**config.mk**
```make
export PLATFORM = ihp-sg13g2
export DESIGN_NAME = spi_slave
export DESIGN_NICKNAME = d
export VERILOG_FILES = /design/src/rtl/spi_slave.sv
export SDC_FILE = /design/constraint.sdc
export NUM_CORES = 1
export LEC_CHECK = 0
export BUFFER_PORTS_ARGS = -buffer_cell sg13g2_buf_2
export CAP_MARGIN = 40
export CORE_ASPECT_RATIO = 1.75
export CORE_UTILIZATION = 35
export CTS_CLUSTER_DIAMETER = 120
export DETAILED_ROUTE_END_ITERATION = 12
export HOLD_SLACK_MARGIN = 0.12
export PLACE_DENSITY = 0.59
export RECOVER_POWER = 100
export SYNTH_ARGS = -nofsm -noshare
export SYNTH_HDL_FRONTEND = slang
export SYNTH_SLANG_ARGS = --single-unit
export TNS_END_PERCENT = 50
```
**constraint.sdc**
```tcl
create_clock -name clock -period 1.9 [get_ports clock]
set_input_delay 0.475 -clock clock [delete_from_list [all_inputs] [get_ports clock]]
set_output_delay 0.475 -clock clock [all_outputs]
set_load 0.05 [all_outputs]
```
**src/rtl/spi_slave.sv**
```systemverilog
// SPI mode-0 slave, LSB first: oversampled pins, DATALEN-bit words in both directions,
// one-entry tx buffer and a held rx word behind valid/ready handshakes.
module spi_slave #(
  parameter int DATALEN = 64
) (
  input  logic               clock,
  input  logic               reset,
  input  logic               SCLK,
  input  logic               SS_n,
  input  logic               MOSI,
  output logic               MISO,
  input  logic [DATALEN-1:0] tx_data,
  input  logic               tx_valid,
  output logic               tx_ready,
  output logic [DATALEN-1:0] rx_data,
  output logic               rx_valid,
  input  logic               rx_ready,
  output logic               overrun,
  output logic               underrun,
  output logic               frame_err,
  input  logic               clear_flags
);
  localparam int BW = (DATALEN > 1) ? $clog2(DATALEN) : 1;
  localparam logic [BW-1:0] LAST_BIT = BW'(DATALEN - 1);

  typedef enum logic {IDLE, ACTIVE} state_e;
  state_e state_q, state_d;

  logic [2:0]         sync1_q, sync1_d, sync2_q, sync2_d;  // {SCLK, SS_n, MOSI}
  logic               sclk_dly_q, sclk_dly_d, ss_dly_q, ss_dly_d;
  logic [1:0]         prime_q, prime_d;
  logic               armed_q, armed_d;
  logic [BW-1:0]      bitcnt_q, bitcnt_d;
  logic [DATALEN-1:0] rx_shift_q, rx_shift_d, tx_shift_q, tx_shift_d;
  logic [DATALEN-1:0] txbuf_q, txbuf_d, rx_data_q, rx_data_d;
  logic               txfull_q, txfull_d, word_done_q, word_done_d;
  logic               rx_valid_q, rx_valid_d, overrun_q, overrun_d;
  logic               underrun_q, underrun_d, frame_err_q, frame_err_d;
  logic               sclk_s, ss_s, mosi_s;
  logic               sclk_rise, sclk_fall, ss_rise, ss_fall;
  logic               slot_start, tx_load, overrun_set, underrun_set;

  assign sclk_s    = sync2_q[2];
  assign ss_s      = sync2_q[1];
  assign mosi_s    = sync2_q[0];
  assign sclk_rise =  sclk_s & ~sclk_dly_q;
  assign sclk_fall = ~sclk_s &  sclk_dly_q;
  assign ss_rise   =  ss_s   & ~ss_dly_q;
  assign ss_fall   = ~ss_s   &  ss_dly_q;
  assign tx_load   = tx_valid & ~txfull_q;

  always_comb begin
    sync1_d      = {SCLK, SS_n, MOSI};
    sync2_d      = sync1_q;
    sclk_dly_d   = sclk_s;
    ss_dly_d     = ss_s;
    prime_d      = (prime_q == 2'd2) ? prime_q : prime_q + 2'd1;
    // Only arm once a genuine (post-reset) high SS_n has been seen, so a
    // reset released mid-frame never mistakes the reset value for a fall.
    armed_d      = armed_q | ((prime_q == 2'd2) & ss_s);
    state_d      = state_q;
    bitcnt_d     = bitcnt_q;
    rx_shift_d   = rx_shift_q;
    tx_shift_d   = tx_shift_q;
    txbuf_d      = txbuf_q;
    txfull_d     = txfull_q;
    rx_data_d    = rx_data_q;
    rx_valid_d   = rx_valid_q;
    word_done_d  = 1'b0;
    frame_err_d  = 1'b0;
    slot_start   = 1'b0;
    overrun_set  = 1'b0;
    underrun_set = 1'b0;

    unique case (state_q)
      IDLE: begin
        if (ss_fall && armed_q) begin
          state_d    = ACTIVE;
          slot_start = 1'b1;
        end
      end
      ACTIVE: begin
        if (ss_rise) begin
          state_d     = IDLE;
          frame_err_d = (bitcnt_q != '0);
          bitcnt_d    = '0;
          tx_shift_d  = '0;
        end else begin
          if (word_done_q) slot_start = 1'b1;
          if (sclk_rise) begin
            rx_shift_d = {mosi_s, rx_shift_q[DATALEN-1:1]};
            if (bitcnt_q == LAST_BIT) begin
              bitcnt_d    = '0;
              word_done_d = 1'b1;
            end else begin
              bitcnt_d = bitcnt_q + 1'b1;
            end
          end
          // The fall trailing a word's last bit arrives after the next slot
          // has loaded tx_shift (bitcnt back at 0); it must not shift bit 0 away.
          if (sclk_fall && (bitcnt_q != '0)) tx_shift_d = tx_shift_q >> 1;
        end
      end
      default: state_d = IDLE;
    endcase

    if (slot_start) begin
      bitcnt_d = '0;
      if (txfull_q) begin
        tx_shift_d = txbuf_q;
      end else begin
        tx_shift_d   = '0;
        underrun_set = 1'b1;
      end
    end

    if (slot_start) txfull_d = 1'b0;
    if (tx_load) begin
      txbuf_d  = tx_data;
      txfull_d = 1'b1;
    end

    if (word_done_q) begin
      if (!rx_valid_q || rx_ready) begin
        rx_data_d  = rx_shift_q;
        rx_valid_d = 1'b1;
      end else begin
        overrun_set = 1'b1;
      end
    end else if (rx_valid_q && rx_ready) begin
      rx_valid_d = 1'b0;
    end

    overrun_d  = (overrun_q  & ~clear_flags) | overrun_set;
    underrun_d = (underrun_q & ~clear_flags) | underrun_set;
  end

  always_ff @(posedge clock) begin
    if (reset) begin
      sync1_q     <= 3'b010;
      sync2_q     <= 3'b010;
      sclk_dly_q  <= 1'b0;
      ss_dly_q    <= 1'b1;
      prime_q     <= '0;
      armed_q     <= 1'b0;
      state_q     <= IDLE;
      bitcnt_q    <= '0;
      rx_shift_q  <= '0;
      tx_shift_q  <= '0;
      txbuf_q     <= '0;
      txfull_q    <= 1'b0;
      word_done_q <= 1'b0;
      rx_data_q   <= '0;
      rx_valid_q  <= 1'b0;
      overrun_q   <= 1'b0;
      underrun_q  <= 1'b0;
      frame_err_q <= 1'b0;
    end else begin
      sync1_q     <= sync1_d;
      sync2_q     <= sync2_d;
      sclk_dly_q  <= sclk_dly_d;
      ss_dly_q    <= ss_dly_d;
      prime_q     <= prime_d;
      armed_q     <= armed_d;
      state_q     <= state_d;
      bitcnt_q    <= bitcnt_d;
      rx_shift_q  <= rx_shift_d;
      tx_shift_q  <= tx_shift_d;
      txbuf_q     <= txbuf_d;
      txfull_q    <= txfull_d;
      word_done_q <= word_done_d;
      rx_data_q   <= rx_data_d;
      rx_valid_q  <= rx_valid_d;
      overrun_q   <= overrun_d;
      underrun_q  <= underrun_d;
      frame_err_q <= frame_err_d;
    end
  end

  assign MISO      = (state_q == ACTIVE) & tx_shift_q[0];
  assign tx_ready  = ~txfull_q;
  assign rx_data   = rx_data_q;
  assign rx_valid  = rx_valid_q;
  assign overrun   = overrun_q;
  assign underrun  = underrun_q;
  assign frame_err = frame_err_q;
endmodule

```
==> results by group, run 1 <==
Outcome
  • Status: finished clean

Worst setup path
  • Max FO, Critical Path: 7
  • Crit path DAT: approximately 1800 ps
  • CP Launch Type: flop
  • Setup CP Type: flop to flop
  • Worst setup EP type: flop
  • CP required: around 2000 ps

Clock tree
  • TritonCTS clock tree: done
  • Post-CTS Resized: 0
  • # hold bufs at CTS: 0
  • Worst skew pair latency: about 270 ps
  • Clock root cell: buf_16
  • Num CTS Buffers: between 40 and 50
  • Clock transition at the registers of the reported paths: roughly 20 ps
  • Clock Sinks: 280
  • Postcts setup bufs: 0
  • H-Tree Depth: 3
  • Max Root-Sink Buffers: 3

Power and ir drop
  • Peak VDD IR: approximately 7.2 mV
  • Sw frac: 0.1491
  • P_int: between 10 and 15 mW
  • Comb pwr share: 0.028
  • Final total power: 14.14 mW
  • Clock power share: 0.392
  • Sw Pwr: roughly 2.1 mW
  • Register share of total power: 0.579
  • Leakage power: 2352 nW
  • PD cells: 508.2 nW/um^2

Detailed routing
  • DR vias/cell: between 5 and 6
  • Detail Route Antenna Nets: 0
  • DRC errors left: 0
  • WL Metal3: around 16 mm
  • Initial drt markers: ~310
  • WL Metal4: between 300 and 400 um
  • Total Wirelength: 37.96 mm
  • Routed len/inst: ~21 um
  • Vias: approximately 9400
  • Metal2 wire length: 21.55 mm
  • Pre-Repair DR Iteration Count: 4

Floorplanning
  • N_taps: 0
  • Starting Density: 0.3534
  • # rows: about 90
  • Area of the die: approximately 84000 sq um
  • I/O pin cnt: 142
  • Die Ht: roughly 370 um
  • Core area: 63550 sq um
  • Die width: 226.5 um

Global routing
  • Initial antenna violation count: 0
  • Remaining Overflow, GRT: 0
  • Number of global-route vias before repair: between 9000 and 10000
  • First-pass GRT wire length: around 61 mm
  • Largest net degree at the start of global routing: 9
  • GRT Overall Usage: 0.06036

Synthesis
  • Synthesized area: approximately 22000 sq um
  • Post-synth cell types: 32
  • Synth top area cells: dfrbpq_1 (61%), nand2_1 (13%), a21oi_1 (8.1%)
  • Post-synthesis cell count: between 1000 and 1500
  • Syn Area/Cell: about 18 sq um
  • Ys Warns: 1
  • Share of the synthesized area in the top cell type: 0.6108
  • Commonest register cell after synthesis: dfrbpq_1
  • Sequential area share after synthesis: 0.6108
  • Synth area leader: dfrbpq_1
  • #FFs+latches synth: 280

STA
  • Slew @ Worst Pin: about 470 ps
  • Fin. max-slew vios: 0
  • Max-fanout violation count: 0
  • RSZ-0062 raised after global routing: no
  • Final period utilization: 0.8566
  • Final setup violation count: 0
  • Fmax: between 600 and 700 MHz
  • Worst hold slack: roughly 260 ps
  • Slew headroom: 0.8142
  • Clock skew: between 4 and 5 ps
  • Final setup TNS: 0 ps
  • Final hold viol count: 0
  • PnR worst setup slack: ~270 ps
  • Crit path time final: approximately 1600 ps

Placed design
  • Place WS: approximately 320 ps
  • Inst Count DP: 1726
  • Detailed Place HPWL: ~30 mm
  • GP Congestion: 0.4858
  • Port bufs: about 140

Cells and area
  • Share of cells above drive strength 1: 0.08113
  • Area Growth Syn to Fin: 23.88%
  • Antenna diodes: 0
  • Layout Cells excl Fill: approximately 1800
  • Nets@finish: 1844

Min path
  • HP Class: flop to flop

Job
  • Max Cap Violations: 0
state kept, by name (all words and copies together), names as in the netlist, 2 cells and up:
name	cells
txbuf_q	64
rx_data	64
tx_shift_q	64
rx_shift_q	64
prime_q	2
sync1_q	3
sync2_q	3
bitcnt_q	6
final timing paths:
| check | end | from | cells after the start | slack (ps) |
|---|---|---|---|---|
| worst max register to register | tx_shift_q[39] | sync2_q[1] | 7 | 270 |
| worst min register to register | sync2_q[0] | sync1_q[0] | 1 | 260 |
| worst max-delay path | tx_shift_q[39] | sync2_q[1] | 7 | 270 |
| worst min-delay path | sync2_q[0] | sync1_q[0] | 1 | 260 |
cell usage after synthesis, types with 3 or more instances:
cell	count
nand2_1	389
nor2_1	75
buf_16	10
nor2b_1	13
dfrbpq_1	280
or2_1	3
nand3_1	4
nand3b_1	3
o21ai_1	7
a221oi_1	64
a21oi_1	201
and2_1	5
buf_2	26
nor3_1	58
buf_4	5
nor3_2	9
inv_1	3
nand2b_1	4
buf_8	6
buf_1	61
through the flow:
step | util | cell area, sq um
after global placement | 0.4068 | 25850
after global routing | 0.4378 | 27820
after CTS | 0.4417 | 28070
final | 0.4378 | 27820
after floorplan | - | 24480
after detailed placement | 0.4068 | 25850
layer usage:
layer | GRT usage | up-vias | share of wire
Metal3 | 0.09282 | 72 | 0.42
Metal5 | 0 | - | 0
Metal2 | 0.1545 | 4112 | 0.57
Metal1 | - | 5238 | -
Metal4 | 0 | 0 | 0.0087
logic make-up after synthesis:
logic type                Yosys count  synth area share
AOI/OAI and AO/OA                 276            0.1275
xor gates and xnor gates            3          0.001939
buffers and inverters             111           0.06068
DFF                               280            0.6108
other                               1         0.0003232
and+or+nand+nor                   572            0.1988
power by group through the flow:
stage	Combinational (mW)	Sequential (mW)	Clock [mW]
2_1_floorplan	0.277	8.24	0
3_3_place_gp	0.397	8.26	0
3_5_place_dp	0.401	8.26	0
4_1_cts	0.402	8.19	5.65
5_1_grt	0.458	8.20	5.87
6_report	0.399	8.19	5.55
area by class of cell:
cell class	count	area (sq um)
Clock buffer	49	2223
Fill cell	3880	35730
Sequential cell	280	13720
Inverter	3	16.33
Tie cell	280	2032
Timing Repair Buffer	312	2495
Multi-Input combinational cell	851	7337
critical path, cell delays in order, from the launching register on:
cell and delay (ps):
dfrbpq_1 230, nand2b_1 190, a22oi_1 300, nor2_2 180, buf_1 180, buf_1 170, a221oi_1 190, nor3_2 70
layout by cell type, fill, tap and decap left out:
master,Yosys,routed
a21o_1,2,2
a21oi_1,201,201
a221oi_1,64,64
a22oi_1,2,2
and2_1,5,5
and3_1,0,1
and4_1,1,1
buf_1,61,226
buf_16,10,49
buf_2,26,79
buf_4,5,3
buf_8,6,4
dfrbpq_1,280,280
inv_1,3,3
nand2_1,389,389
nand2b_1,4,6
nand3_1,4,4
nand3b_1,3,3
nand4_1,1,1
nor2_1,75,76
nor2_2,2,1
nor2b_1,13,13
nor3_1,58,59
nor3_2,9,8
nor4_1,1,2
o21ai_1,7,7
or2_1,3,3
tiehi,1,280
xnor2_1,2,2
xor2_1,1,1
Power figures use the tool's default switching activity.
==> inputs of run 2 (changes only) <==
--- a/config.mk
+++ b/config.mk
@@ -7,12 +7,13 @@
 export LEC_CHECK = 0
 export BUFFER_PORTS_ARGS = -buffer_cell sg13g2_buf_2
 export CAP_MARGIN = 40
-export CORE_ASPECT_RATIO = 1.75
+export CELL_PAD_IN_SITES_DETAIL_PLACEMENT = 1
+export CELL_PAD_IN_SITES_GLOBAL_PLACEMENT = 2
+export CORE_ASPECT_RATIO = 1.2
 export CORE_UTILIZATION = 35
-export CTS_CLUSTER_DIAMETER = 120
 export DETAILED_ROUTE_END_ITERATION = 12
 export HOLD_SLACK_MARGIN = 0.12
-export PLACE_DENSITY = 0.59
+export PLACE_DENSITY = 0.79
 export RECOVER_POWER = 100
 export SYNTH_ARGS = -nofsm -noshare
 export SYNTH_HDL_FRONTEND = slang
==> run 2 against run 1 <==
  * Sequential power is essentially flat
  * Global-route usage increased by 0.65 points
  * Core utilization shrank 0.47 points
  * Clock power fell by 7.2%
  * Total power down 2.8%
  * Non-clock buffer count up 1
  * Maximum frequency fell by 1.1%
  * Clock-buffer cell count unchanged
  * Register-to-register slack got worse by 20 ps
  * Critical path depth is the same
  * Setup slack lost 18 ps
  * Final cell count is essentially flat
==> results by group, run 2 (synthesis gave the netlist of run 1 again) <==
Placed design
  • Detailed Place HPWL: 32.77 mm (+11%)
  • GP Congestion: 0.4902 (+0.91%)
  • Inst Count DP: 1727 (+0.058%)
  • Port bufs: 141 (unchanged)

Clock tree
  • # hold bufs at CTS: 0 (unchanged)
  • Postcts setup bufs: 0 (unchanged)
  • Worst skew pair latency: 310 ps (+40 ps)
  • Clock Sinks: 280 (unchanged)
  • Post-CTS Resized: 0 (unchanged)
  • TritonCTS clock tree: done
  • Clock transition at the registers of the reported paths: 30 ps (about the same)
  • Clock root cell: buf_8
  • Max Root-Sink Buffers: 3 (unchanged)
  • Num CTS Buffers: 44 (unchanged)
  • H-Tree Depth: 3 (unchanged)

Cells and area
  • Most common cell after layout, fill and taps aside: nand2_1
  • Fill count: 4458 (+15%)
  • Nets@finish: 1845 (+0.054%)
  • Antenna diodes: 0 (unchanged)
  • Layout Cells excl Fill: 1776 (+0.056%)
  • Share of cells above drive strength 1: 0.08108 (about the same)
  • Most frequent cells in the layout: nand2_1 (389), dfrbpq_1 (280), tiehi (280), buf_1 (228), a21oi_1 (201)
  • Area Growth Syn to Fin: 22.87%

Worst setup path
  • CP max stage delay: 400 ps (+100 ps)
  • Crit path cell chain: nor4_1, a21o_1, nand3_1, buf_4, buf_1, nor2_1, nor3_1
  • CP max stage cell: nand3_1
  • Worst setup EP type: flop
  • CP Launch Type: flop
  • CP required: 2080 ps (+40 ps)
  • Setup CP Type: flop to flop
  • Crit path DAT: 1830 ps (+60 ps)
  • Max FO, Critical Path: 8 (+1)
  • R2R depth: 7 (unchanged)

Global routing
  • Gr busiest metal: Metal2
  • Number of global-route vias before repair: 10520 (+5.5%)
  • Metal4 Use GR: 0 (unchanged)
  • Largest net degree at the start of global routing: 9 (unchanged)
  • Grt Metal3 use: 0.1058 (+0.01295)
  • Metal2 Use GR: 0.1668 (+0.01228)
  • GRT Overall Usage: 0.06687 (+0.006516)
  • First-pass GRT wire length: 67.95 mm (+11%)
  • Remaining Overflow, GRT: 0 (unchanged)
  • Initial antenna violation count: 0 (unchanged)

Outcome
  • Status: finished clean

Floorplanning
  • # rows: 73 (-17%)
  • I/O pin cnt: 142 (unchanged)
  • Core area: 63710 sq um (+0.25%)
  • Area of the die: 83190 sq um (-0.75%)
  • Die Ht: 312.5 um (-16%)
  • Die width: 266.2 um (+18%)
  • N_taps: 0 (unchanged)
  • Starting Density: 0.3525 (-0.0008957)

STA
  • Max-fanout violation count: 0 (unchanged)
  • Slew headroom: 0.8035 (-0.01076)
  • Clock skew: 10.33 ps (+5.381 ps)
  • Final setup TNS: 0 ps (unchanged)
  • Final hold viol count: 0 (unchanged)
  • Final period utilization: 0.8658 (+0.009257)
  • Final setup violation count: 0 (unchanged)
  • RSZ-0062 raised after global routing: no
  • Fin. max-slew vios: 0 (unchanged)
  • Slew @ Worst Pin: 492.8 ps (+26.97 ps)
  • Crit path time final: 1645 ps (+17.59 ps)
  • Fmax: 607.9 MHz (-1.1%)

Detailed routing
  • DR vias/cell: 5.304 (about the same)
  • Routed len/inst: 23.65 um (+11%)
  • Initial drt markers: 349 (+11%)
  • Detail Route Antenna Nets: 0 (unchanged)
  • Vias: 9420 (-0.021%)
  • Pre-Repair DR Iteration Count: 4 (unchanged)
  • Total Wirelength: 42.00 mm (+11%)
  • DRC errors left: 0 (unchanged)

Power and ir drop
  • Peak VDD IR: 22.26 mV (+210%)
  • Leakage power: 2216 nW (-5.8%)
  • PD cells: 498.2 nW/um^2 (-2.0%)

Min path
  • Hold Crit Depth: 1 (unchanged)
  • HP Class: flop to flop

Job
  • Max Cap Violations: 0 (unchanged)
==> run 2: worst paths after layout <==
check | from | end | slack, ps
worst min register to register | sync1_q[2] | sync2_q[2] | 260
worst max-delay path | bitcnt_q[0] | tx_shift_q[57] | 250
worst min-delay path | sync1_q[2] | sync2_q[2] | 260
worst max register to register | bitcnt_q[0] | tx_shift_q[57] | 250
==> run 2: worst max-delay path, delay by kind of cell (launching register included) <==
family                 cells  cell delay (ps)
flip-flops                 1              230
AND/OR/NAND/NOR            4              750
AO/OA/AOI/OAI              1              160
buffers and inverters      2              370
==> run 2: cell type report <==
| class | count | area (sq um) | area share |
|---|---|---|---|
| multi-input cells | 851 | 7345 | 0.2662 |
| flip-flops and latches | 280 | 13720 | 0.4971 |
| repair buffers | 313 | 2457 | 0.08903 |
| inverters | 3 | 16.33 | 0.0005918 |
| tie cells | 280 | 2032 | 0.07365 |
| clock buffers | 49 | 2027 | 0.07345 |
==> run 2: power breakdown <==
part / switching, mW / internal (mW)
clock: 1.75 / 3.39
sequential: 0.0494 / 8.14
combinational: 0.271 / 0.137
==> run 2: layer usage <==
metal	routed length, um	part of all wire	vias to the layer above
Metal5	0	0	-
Metal1	-	-	5226
Metal3	18150	0.43	34
Metal2	23720	0.56	4160
Metal4	128	0.0030	0
==> run 2: per-stage QoR <==
step                      setup slack (ps)  hold WS [ps]  area, sq um  power, mW    util
after floorplan                      727.3         246.4        24480      8.513       -
after global placement               331.7         248.0        25840      8.659  0.4057
after detailed placement             295.2         257.1        25840      8.672  0.4057
after CTS                            290.3         264.5        27870      13.86  0.4375
after global routing                 82.15         273.9        27590      14.14  0.4331
final                                254.9         260.3        27590      13.75  0.4331
==> inputs of run 3 (changes only) <==
--- a/config.mk
+++ b/config.mk
@@ -10,10 +10,10 @@
 export CELL_PAD_IN_SITES_DETAIL_PLACEMENT = 1
 export CELL_PAD_IN_SITES_GLOBAL_PLACEMENT = 2
 export CORE_ASPECT_RATIO = 1.2
-export CORE_UTILIZATION = 35
+export CORE_UTILIZATION = 31
 export DETAILED_ROUTE_END_ITERATION = 12
 export HOLD_SLACK_MARGIN = 0.12
-export PLACE_DENSITY = 0.79
+export PLACE_DENSITY = 0.72
 export RECOVER_POWER = 100
 export SYNTH_ARGS = -nofsm -noshare
 export SYNTH_HDL_FRONTEND = slang
==> run 3 against run 2 <==
  * Via count is 1.0% lower
  * Maximum frequency is 1.3% higher
  * Global-route usage decreased by 0.66 points
  * Die area is 11% higher
==> results by group, run 3 (synthesis gave the netlist of run 1 again) <==
STA
  • Fin. max-slew vios: 0 (unchanged)
  • Slew headroom: 0.8594 (+0.05591)
  • PnR worst setup slack: 276.6 ps (+21.70 ps)
  • Clock skew: 5.598 ps (-4.727 ps)
  • Max-fanout violation count: 0 (unchanged)
  • Fmax: 616.0 MHz (+1.3%)
  • Final setup violation count: 0 (unchanged)
  • RSZ-0062 raised after global routing: no
  • Final hold viol count: 0 (unchanged)
  • Slew @ Worst Pin: 352.6 ps (-140.2 ps)
  • Final period utilization: 0.8544 (-0.01142)
  • Crit path time final: 1623 ps (-21.70 ps)
  • Final setup TNS: 0 ps (unchanged)

Worst setup path
  • CP required: 2030 ps (-50 ps)
  • Crit path cell chain: nor2b_1, buf_1, o21ai_1, and3_1, buf_4, buf_1, a221oi_1, nor3_1
  • CP Launch Type: flop
  • CP max stage cell: and3_1
  • Worst setup EP type: flop
  • Setup CP Type: flop to flop
  • CP max stage delay: 270 ps (-130 ps)
  • CP most frequent cell: buf_1
  • Max FO, Critical Path: 8 (unchanged)
  • Crit path DAT: 1750 ps (-80 ps)

Placed design
  • GP Congestion: 0.4881 (-0.43%)
  • Place WS: 173.0 ps (-122.1 ps)
  • Port bufs: 141 (unchanged)
  • Cell Area, Placed: 25790 sq um (-0.20%)
  • Detailed Place HPWL: 32.48 mm (-0.88%)

Clock tree
  • Clock transition at the registers of the reported paths: 20 ps (about the same)
  • Post-CTS Resized: 0 (unchanged)
  • Worst skew pair latency: 270 ps (-40 ps)
  • Clock Sinks: 280 (unchanged)
  • Max Root-Sink Buffers: 3 (unchanged)
  • Clock root cell: buf_16
  • H-Tree Depth: 3 (unchanged)
  • Num CTS Buffers: 44 (unchanged)
  • TritonCTS clock tree: done

Floorplanning
  • Starting Density: 0.3146 (-0.03793)
  • Die width: 280.7 um (+5.4%)
  • N_taps: 0 (unchanged)
  • Die Ht: 329.8 um (+5.6%)
  • Core area: 71390 sq um (+12%)
  • # rows: 77 (+5.5%)
  • Area of the die: 92590 sq um (+11%)
  • I/O pin cnt: 142 (unchanged)

Detailed routing
  • Detail Route Antenna Nets: 0 (unchanged)
  • Initial drt markers: 388 (+11%)
  • Vias: 9326 (-1.0%)
  • DR vias/cell: 5.260 (-0.83%)
  • DRC errors left: 0 (unchanged)
  • Routed len/inst: 23.69 um (+0.20%)
  • Total Wirelength: 42.01 mm (about the same)
  • Pre-Repair DR Iteration Count: 4 (unchanged)

Cells and area
  • Nets@finish: 1842 (-0.16%)
  • Share of cells above drive strength 1: 0.08517 (+0.004085)
  • Fin area: 27830 sq um (+0.85%)
  • Antenna diodes: 0 (unchanged)
  • Area Growth Syn to Fin: 23.92%
  • Most frequent cells in the layout: nand2_1 (389), dfrbpq_1 (280), tiehi (280), buf_1 (220), a21oi_1 (201)
  • Fill count: 5009 (+12%)
  • Most common cell after layout, fill and taps aside: nand2_1

Power and ir drop
  • PD cells: 509.1 nW/um^2 (+2.2%)
  • Leakage power: 2694 nW (+22%)
  • Peak VDD IR: 18.30 mV (-18%)

Global routing
  • GRT Overall Usage: 0.06023 (-0.006641)
  • Largest net degree at the start of global routing: 9 (unchanged)
  • Initial antenna violation count: 0 (unchanged)
  • First-pass GRT wire length: 67.69 mm (-0.37%)
  • Remaining Overflow, GRT: 0 (unchanged)
  • Number of global-route vias before repair: 10590 (+0.68%)

Job
  • Max Cap Violations: 0 (unchanged)

Min path
  • HP Class: flop to flop

Outcome
  • Status: finished clean
## run 3: stage by stage
| step | std cells | hold slack, ps | power (mW) | util |
|---|---|---|---|---|
| 6_report | 1773 | 258.3 | 14.17 | 0.3898 |
| 5_1_grt | 1773 | 272.4 | 14.58 | 0.3898 |
| 4_1_cts | 1771 | 258.5 | 14.29 | 0.3924 |
| 3_5_place_dp | 1722 | 253.5 | 8.672 | 0.3613 |
| 3_3_place_gp | 1722 | 250.9 | 8.661 | 0.3613 |
| 2_1_floorplan | 1522 | 246.4 | 8.513 | - |
## run 3: area by class of cell
type | instances | area [sq um] | share of cell area
inverter | 3 | 16.33 | 0.0005868
multi-input combinational | 851 | 7357 | 0.2644
clock buffer | 49 | 2223 | 0.07987
sequential | 280 | 13720 | 0.4929
timing repair buffer | 310 | 2482 | 0.08920
tie | 280 | 2032 | 0.07303
## run 3: routing by layer
metal   wire length, um  track usage
Metal3            18600      0.09772
Metal2            23280       0.1473
Metal4              129    0.0001842
Metal5                0            0
## run 3: critical path, delay by kind of cell, from the launching register on
kind	cells	cell delay (ps)
simple gates	3	500
compound gates	2	250
flops	1	230
buf+inv	3	520
## run 3: final timing paths
path	start	endpoint	slack, ps	depth (start not counted)
worst max-delay path	sync2_q[1]	tx_shift_q[26]	280	8
worst min-delay path	sync1_q[2]	sync2_q[2]	260	1
worst max register to register	sync2_q[1]	tx_shift_q[26]	280	8
worst min register to register	sync1_q[2]	sync2_q[2]	260	1
## run 3: repair_timing
action	in CTS	in global routing
setup buffers	0	2
hold buffers	0	0
endpoints found under the setup margin	0	2
## run 3: where the power goes
part / internal, mW / switching (mW) / total, mW
logic: 0.138 / 0.270 / 0.408
registers: 8.14 / 0.0509 / 8.20
clock network: 3.75 / 1.81 / 5.56
total: 12.0 / 2.13 / 14.2
